--- src/rtl/uart_transmit_pkg.sv ---
// Shared UART constants and helpers, reused by the transmitter and receiver.
`timescale 1ns/1ps
package uart_transmit_pkg;

    localparam int   FrameBits = 10;
    localparam logic StartBit  = 1'b0;
    localparam logic StopBit   = 1'b1;
    localparam logic IdleLevel = 1'b1;

    typedef enum logic {
        TX_IDLE = 1'b0,
        TX_SEND = 1'b1
    } tx_state_t;

    // Ceiling log2, never less than 1 so it can size a counter directly.
    function automatic int log2(input int value);
        int result;
        result = 1;
        for (int i = 1; i < 31; i++) begin
            if ((1 << i) < value) result = i + 1;
        end
        return result;
    endfunction

endpackage

--- src/rtl/uart_tx_fifo.sv ---
// Small synchronous FIFO with a fall-through head so the frame can load on the pop edge.
`timescale 1ns/1ps
module uart_tx_fifo
    import uart_transmit_pkg::*;
#(
    parameter int Width = 8,
    parameter int Depth = 4
) (
    input  logic                   Clock,
    input  logic                   Reset,
    input  logic [Width-1:0]       InData,
    input  logic                   InValid,
    output logic                   InReady,
    output logic [Width-1:0]       OutData,
    output logic                   OutValid,
    input  logic                   OutReady,
    output logic [log2(Depth):0]   Count
);

    localparam int PtrW = log2(Depth);
    localparam logic [PtrW:0] FullCount = (PtrW + 1)'(Depth);

    logic [Width-1:0] mem_reg [Depth];
    logic [PtrW-1:0]  wr_ptr_reg;
    logic [PtrW-1:0]  rd_ptr_reg;
    logic [PtrW:0]    count_reg;
    logic             push;
    logic             pop;

    assign InReady  = (count_reg != FullCount);
    assign OutValid = (count_reg != '0);
    assign OutData  = mem_reg[rd_ptr_reg];
    assign Count    = count_reg;
    assign push     = InValid && InReady;
    assign pop      = OutValid && OutReady;

    always_ff @(posedge Clock) begin
        if (Reset) begin
            wr_ptr_reg <= '0;
            rd_ptr_reg <= '0;
            count_reg  <= '0;
        end else begin
            if (push) wr_ptr_reg <= wr_ptr_reg + 1'b1;
            if (pop)  rd_ptr_reg <= rd_ptr_reg + 1'b1;
            case ({push, pop})
                2'b10:   count_reg <= count_reg + 1'b1;
                2'b01:   count_reg <= count_reg - 1'b1;
                default: count_reg <= count_reg;
            endcase
        end
    end

    // Storage carries no reset; stale entries are never visible because count gates them.
    always_ff @(posedge Clock) begin
        if (push) mem_reg[wr_ptr_reg] <= InData;
    end

endmodule

--- src/rtl/uart_transmit.sv ---
// 8N1 UART transmitter: ready/valid byte input, FIFO buffering, registered serial output.
`timescale 1ns/1ps
module uart_transmit
    import uart_transmit_pkg::*;
#(
    parameter int ClockFreq = 50_000_000,
    parameter int BaudRate  = 115_200,
    parameter int FifoDepth = 4
) (
    input  logic       Clock,
    input  logic       Reset,
    input  logic [7:0] DataIn,
    input  logic       DataInValid,
    output logic       DataInReady,
    output logic       SOut,
    output logic       TxBusy
);

    localparam int SymbolEdgeTime = ClockFreq / BaudRate;
    localparam int ClkCntW        = log2(SymbolEdgeTime);
    localparam int BitCntW        = log2(FrameBits + 1);
    localparam int FifoCntW       = log2(FifoDepth) + 1;
    localparam logic [ClkCntW-1:0] LastTick = ClkCntW'(SymbolEdgeTime - 1);
    localparam logic [BitCntW-1:0] FrameLen = BitCntW'(FrameBits);

    logic [FifoCntW-1:0]  fifo_count;
    logic [7:0]           fifo_data;
    logic                 fifo_valid;
    logic                 fifo_pop;

    tx_state_t            state_reg, state_next;
    logic [FrameBits-1:0] tx_shift_reg, tx_shift_next;
    logic [BitCntW-1:0]   bit_counter_reg, bit_counter_next;
    logic [ClkCntW-1:0]   clock_counter_reg, clock_counter_next;

    uart_tx_fifo #(
        .Width (8),
        .Depth (FifoDepth)
    ) u_fifo (
        .Clock    (Clock),
        .Reset    (Reset),
        .InData   (DataIn),
        .InValid  (DataInValid),
        .InReady  (DataInReady),
        .OutData  (fifo_data),
        .OutValid (fifo_valid),
        .OutReady (fifo_pop),
        .Count    (fifo_count)
    );

    always_ff @(posedge Clock) begin
        if (Reset) begin
            state_reg         <= TX_IDLE;
            tx_shift_reg      <= {FrameBits{IdleLevel}};
            bit_counter_reg   <= '0;
            clock_counter_reg <= '0;
        end else begin
            state_reg         <= state_next;
            tx_shift_reg      <= tx_shift_next;
            bit_counter_reg   <= bit_counter_next;
            clock_counter_reg <= clock_counter_next;
        end
    end

    always_comb begin
        state_next         = state_reg;
        tx_shift_next      = tx_shift_reg;
        bit_counter_next   = bit_counter_reg;
        clock_counter_next = clock_counter_reg;
        fifo_pop           = 1'b0;
        case (state_reg)
            TX_IDLE: begin
                if (fifo_valid) begin
                    fifo_pop           = 1'b1;
                    tx_shift_next      = {StopBit, fifo_data, StartBit};
                    bit_counter_next   = FrameLen;
                    clock_counter_next = '0;
                    state_next         = TX_SEND;
                end
            end
            TX_SEND: begin
                if (clock_counter_reg == LastTick) begin
                    clock_counter_next = '0;
                    tx_shift_next      = {IdleLevel, tx_shift_reg[FrameBits-1:1]};
                    bit_counter_next   = bit_counter_reg - 1'b1;
                    // End of the stop bit: chain the next frame with no idle gap.
                    if (bit_counter_reg == BitCntW'(1)) begin
                        if (fifo_valid) begin
                            fifo_pop         = 1'b1;
                            tx_shift_next    = {StopBit, fifo_data, StartBit};
                            bit_counter_next = FrameLen;
                        end else begin
                            state_next = TX_IDLE;
                        end
                    end
                end else begin
                    clock_counter_next = clock_counter_reg + 1'b1;
                end
            end
            default: state_next = TX_IDLE;
        endcase
    end

    // The shift register idles all-ones, so bit 0 is a glitch-free line driver.
    assign SOut   = tx_shift_reg[0];
    assign TxBusy = (state_reg == TX_SEND) || (fifo_count != '0);

endmodule
--- config.mk ---
export PLATFORM = asap7
export DESIGN_NAME = uart_transmit
export DESIGN_NICKNAME = d
export VERILOG_FILES = /design/src/rtl/uart_transmit_pkg.sv /design/src/rtl/uart_tx_fifo.sv /design/src/rtl/uart_transmit.sv
export SDC_FILE = /design/constraint.sdc
export NUM_CORES = 1
export LEC_CHECK = 0
export BUFFER_PORTS_ARGS = -buffer_cell BUFx2_ASAP7_75t_R
export CELL_PAD_IN_SITES_DETAIL_PLACEMENT = 1
export CELL_PAD_IN_SITES_GLOBAL_PLACEMENT = 1
export CORE_ASPECT_RATIO = 2
export CORE_UTILIZATION = 45
export CORNER = WC
export CTS_CLUSTER_DIAMETER = 30
export DETAILED_ROUTE_END_ITERATION = 12
export GPL_ROUTABILITY_DRIVEN = 0
export PLACE_DENSITY_LB_ADDON = 0.1
export SYNTH_ARGS = -nofsm -noshare
export SYNTH_HDL_FRONTEND = slang
export SYNTH_SLANG_ARGS = --single-unit
--- constraint.sdc ---
# times in ps, capacitances in fF
create_clock -name Clock -period 957 [get_ports Clock]
set_input_delay 143.55 -clock Clock [delete_from_list [all_inputs] [get_ports Clock]]
set_output_delay 143.55 -clock Clock [all_outputs]
set_load 2 [all_outputs]
== Word level (Yosys, flattened, before mapping) ==
Memory sizes are Yosys's and may differ from the RTL's. A register that Yosys moved wholly into a read port is not among the register bits.
Cells that the tools add are included.
Widths: inputs -> output; s select.

* Input port bits: 11
* Output and inout port bits: 3
* Bits in registers: 31
* Memory bits (writable): 32
* Memories kept: 1

* Equal/unequal tests: 7
* Reductions and logical operators: 6
* Bitwise logic cells: 1
* Multiplexer cells: 25
* Add/subtract/negate cells: 6

{| class="wikitable"
|+ Memories
! name !! depth !! bits a word !! read ports !! clocked after memory_dff !! write ports !! line !! RTL
|-
| u_fifo.mem_reg || 4 || 8 || 1 || 1 || 1 || uart_tx_fifo.sv:23 || <nowiki>logic [Width-1:0] mem_reg [Depth];</nowiki>
|}

{| class="wikitable"
|+ Operators by type and width
! operator !! number
|-
| $mux 9 || 4
|-
| $mux 10 || 2
|-
| $pmux 10 s2 || 1
|-
| $pmux 9 s2 || 1
|-
| $mux 4 || 4
|-
| $add 9x1->9 const B || 1
|-
| $eq 9x9->1 const B || 1
|-
| $pmux 4 s2 || 1
|-
| $mux 1 || 7
|-
| $pmux 3 s2 || 1
|-
| $add 2x1->2 const B || 2
|-
| $eq 4x1->1 const B || 1
|-
| $mux 2 || 2
|-
| $ne 2x1->1 const B || 2
|-
| $pmux 1 s2 || 2
|-
| $sub 4x1->4 const B || 1
|-
| $add 3x1->3 const B || 1
|-
| $ne 3x3->1 const B || 1
|-
| $reduce_bool 3->1 || 1
|-
| $sub 3x1->3 const B || 1
|-
| $eq 2x1->1 const B || 1
|-
| $eq 2x2->1 const B || 1
|-
| $logic_and 1x1->1 || 2
|-
| $reduce_and 2->1 || 1
|-
| other kinds (3) || 3
|}

== Depth between registers and ports, before layout ==
* Word-level depth: 8
* Depth in mapped cells: 7
* Mapped depth without buffers: 6

== Hierarchy ==
From an unflattened synthesis, not the netlist that was laid out.

* Cells, all modules: 379
* Area, all modules: 47.327 um2

{| class="wikitable"
|+ By module, submodules not included
! module !! cells each !! instances !! area an instance (um2)
|-
| uart_tx_fifo || 232 || 1 || 29.029
|-
| uart_transmit || 147 || 1 || 18.298
|}

== Least setup slack after synthesis ==
No wires, ideal clock.

* Path kind: register to register
* Start point: register clock_counter_reg[1]
* End point: register clock_counter_reg[8]
* Period minus slack after synthesis: 398.7 ps
* Buffers on the path: 0
* Data required time: 927.6 ps
* Cell stages (with the launch flop): 6
* Arrival: 369.3 ps
* Slack: 558.3 ps
* Cell sequence: DFFHQNx1 -> OR4x2 -> OR3x1 -> OR4x1 -> XNOR2x1 -> NOR2x2

* Word-level cells in the longest chain between the ends: 3

{| class="wikitable"
|+ RTL lines
! element !! line !! RTL
|-
| start, declared || uart_transmit.sv:34 || <nowiki>logic [ClkCntW-1:0] clock_counter_reg, clock_counter_next;</nowiki>
|-
| start signal, assigned || uart_transmit.sv:61 || <nowiki>clock_counter_reg <= clock_counter_next;</nowiki>
|-
| $add 9x1->9 / $eq 9x9->1 (equally long branches) || uart_transmit.sv:97, uart_transmit.sv:82 ||
|-
| $mux 9 * || uart_transmit.sv:82 || <nowiki>if (clock_counter_reg == LastTick) begin</nowiki>
|-
| $pmux 9 s2 * || uart_transmit.sv:71 || <nowiki>case (state_reg)</nowiki>
|}

Mark *: on every way between the ends. The rest lies on a longest branch, timed or not.
A chain may end at the register's enable or synchronous reset.

== Final worst setup path ==
* Start point: register u_fifo.count_reg[0] (netlist: u_fifo.Count[0])
* End point: output TxBusy

* Word-level cells in the longest chain between the ends: 2

{| class="wikitable"
|+ RTL lines
! element !! line !! RTL
|-
| start, declared || uart_tx_fifo.sv:26 || <nowiki>logic [PtrW:0] count_reg;</nowiki>
|-
| start signal, assigned || uart_tx_fifo.sv:46 || <nowiki>2'b10: count_reg <= count_reg + 1'b1;</nowiki>
|-
| start signal, assigned || uart_tx_fifo.sv:47 || <nowiki>2'b01: count_reg <= count_reg - 1'b1;</nowiki>
|-
| start signal, assigned || uart_tx_fifo.sv:48 || <nowiki>default: count_reg <= count_reg;</nowiki>
|-
| $reduce_bool 3->1 || uart_transmit.sv:106 || <nowiki>assign TxBusy = (state_reg == TX_SEND) || (fifo_count != '0);</nowiki>
|-
| $logic_or 1x1->1 || uart_transmit.sv:106 ||
|-
| end, declared || uart_transmit.sv:16 || <nowiki>output logic TxBusy</nowiki>
|}

Every way passes these cells.

==> flow_metrics.tcl <==
set metrics [dict create \
    grt_max_degree 33 \
    intPower_mw 0.1815 \
    p_total_mw 0.2664 \
    clk_path_buf_depth 2 \
    synth_top_area_cell "DFFHQNx1" \
    clock-sinks 64 \
    syn_inst 349 \
    setup-tns-final_ps 0 \
    hpwlAfterDp_um 586.8 \
    multiInputGateArea_um2 22.34 \
    r2r-start "u_fifo.Count[0]" \
    fin_util_pct 51.44 \
    hp-class "in -> reg" \
    p_seq_share_pct 43.8 \
    grt_pass1_vias 2860 \
    startpoint_type "flop" \
    max_freq_mhz 1778 \
    synth_top_area_share_pct 41.99 \
    grt_use_m2_pct 13.32 \
    die_h_um 16.05 \
    p_comb_share_pct 32.3 \
    synth_nets 360 \
    peakVddDrop_v 0.001071 \
    placedCellCount 445 \
    cp-endpoint "TxBusy" \
    ys_types 35 \
    finalSetupViolCount 0 \
    timing.final.crit_share_pct 58.79 \
    nets 365 \
    switching_power_mw 0.08437 \
    cp.arrival_ps 419 \
    outcome "complete, no violations" \
    insertedDiodeCount 0 \
    r2r_slack_ps 500 \
    r2r_cells 5 \
    dieArea_um2 144.9 \
    maxSlewViolCount 0 \
    dpl_cell_area_um2 46.79 \
    synth_area_um2 44.44 \
    timing.final.crit_period_ps 562.6 \
    track_usage_pct 7.339 \
    cap_violations 0 \
    holdWs_ps 88.36 \
    relSlewSlack_pct 25.77 \
    largest_register_ffs 32 \
    drt_iter0_drc 46 \
    io-pin-count 14 \
    ys_warn_count 1 \
    rows 51 \
    wire_per_inst_um 1.742 \
    start_util_pct 46.33 \
    grt_first_pass_wirelength_um 1320 \
    finalWirelength_um 803 \
    drc 0 \
    worst-slew-pin-transition_ps 237.5 \
    powerDensity_nw_per_um2 5400 \
    ys_seq_elements 64 \
    antenna_left 0 \
    r2r_end "u_fifo.mem_reg[2][0]" \
    cts_tree "built" \
    power.leakage_nw 536.8 \
    area_delta_synth_final_pct 11.02 \
    synth_area_leaders "DFFHQNx1 (42%), AO21x1 (12%), NOR2x1 (8.7%)" \
    fp.dieW_um 9.026 \
    hold_viol 0 \
    yosysSeqAreaShare_pct 41.99 \
    switching_share_pct 31.67 \
    startpoint "u_fifo.Count[0]" \
    design_area_um2 49.34 \
    coreArea_um2 95.92 \
    firstDrtPassIters 4 \
    path_class "reg -> out" \
    n_fill_cell 691 \
    vias 2856 \
    drive_gt1_share_pct 20.61 \
    layout.cells.non_filler 461 \
    rsz0062_at_grt "false" \
    use_m4_pct 2.378 \
    path_max_fanout 8 \
    htreeDepth 3 \
    cts-resized-gates 0 \
    holdBufCountCts 0 \
    synthFlopType "DFFHQNx1" \
    cts_root_buf "BUFx4" \
    cts_setup_buffers 0 \
    layout_setup_ws_ps 394.4 \
    path_clk_slew_ps 33 \
    via_per_inst 6.195 \
    grt_overflow_total 0 \
    fin_skew_ps 5.390 \
    top_usage_layer "M3" \
    port_buffers 13 \
    use_m3_pct 17.01 \
    required_ps 813 \
    place_ws_ps 470.1 \
    insertion_delay_ps 90 \
    seqCellArea_um2 18.68 \
    cts_buffers 9 \
    end_kind "primary output" \
    avgSynthCellArea_um2 0.1273 \
    power_frac_clock_pct 23.9 \
    synthArstFlopShare_pct 0 \
]
==> cells in the mapped netlist, types with 2 or more instances <==
| library cell | number |
|---|---|
| AOI211x1 | 2 |
| AO221x1 | 8 |
| DFFHQNx1 | 64 |
| AND3x1 | 18 |
| OR4x1 | 4 |
| INVx1 | 41 |
| OA211x2 | 10 |
| OR3x1 | 12 |
| AOI21x1 | 4 |
| BUFx3 | 9 |
| OAI21x1 | 5 |
| BUFx2 | 9 |
| NOR2x1 | 44 |
| AND2x2 | 7 |
| AND5x1 | 3 |
| OR2x2 | 3 |
| OA21x2 | 10 |
| AND4x1 | 2 |
| AO21x1 | 61 |
| XNOR2x2 | 5 |
| NAND2x1 | 14 |
==> power by group through the flow <==
| stage | Combinational, mW | Clock, mW | Sequential [mW] |
|---|---|---|---|
| finish | 0.0860 | 0.0638 | 0.117 |
| global placement | 0.0851 | 0 | 0.119 |
| detailed placement | 0.0859 | 0 | 0.119 |
| global route | 0.0911 | 0.0665 | 0.118 |
| floorplan | 0.0817 | 0 | 0.113 |
| CTS | 0.0863 | 0.0646 | 0.117 |
==> cell usage in the layout, fill, tap and decap left out, drive strengths merged <==
cell	instances
BUF	28
OR4	5
OR3	12
AND3	18
AND4	3
NAND2	14
OA211	10
OA31	1
AO21	62
AND5	4
OA21	10
AOI221	1
OR5	1
AND2	8
INV	43
AOI21	4
OAI21	5
AO221	9
XNOR2	6
AOI211	2
NOR2	45
AO32	1
OR2	3
DFFHQN	64
==> area by class of cell <==
cell class              instances  area share (%)
well taps                     102           6.028
clock buffers                  15           5.024
flip-flops and latches         64           37.85
multi-input cells             224           45.27
repair buffers                 13           1.921
clock inverters                 1          0.1478
inverters                      42           3.753
==> cells by family (layout without fill, tap and decap cells) <==
logic type / Yosys count / after routing / share of synthesized area (%)
AOI/OAI and AO/OA: 105 / 105 / 24.51
xor gates and xnor gates: 6 / 6 / 2.198
buffers and inverters: 61 / 71 / 7.743
DFF: 64 / 64 / 41.99
and+or+nand+nor: 113 / 113 / 23.56
==> worst min path at each step <==
stage / from / to / cells past startpoint
floorplan: tx_shift_reg[3] / tx_shift_reg[3] / 2
global placement: tx_shift_reg[3] / tx_shift_reg[3] / 2
detailed placement: tx_shift_reg[3] / tx_shift_reg[3] / 2
CTS: DataIn[0] / u_fifo.mem_reg[3][0] / 2
global route: DataIn[0] / u_fifo.mem_reg[3][0] / 2
finish: DataIn[6] / u_fifo.mem_reg[1][6] / 2
==> critical path: stages (launching register included) <==
cell and delay, ps:
DFFHQNx1 114, AND3x1 89, AND2x4 57, INVx2 27
BUFx2 40
==> per-layer routing <==
metal | vias up | wire length, µm
M2 | 1551 | 288
M6 | 0 | 0
M5 | 0 | 22
M3 | 86 | 458
M1 | 1200 | -
M4 | 19 | 33
M7 | - | 0
No activity file was read; power rests on OpenSTA's default activity.
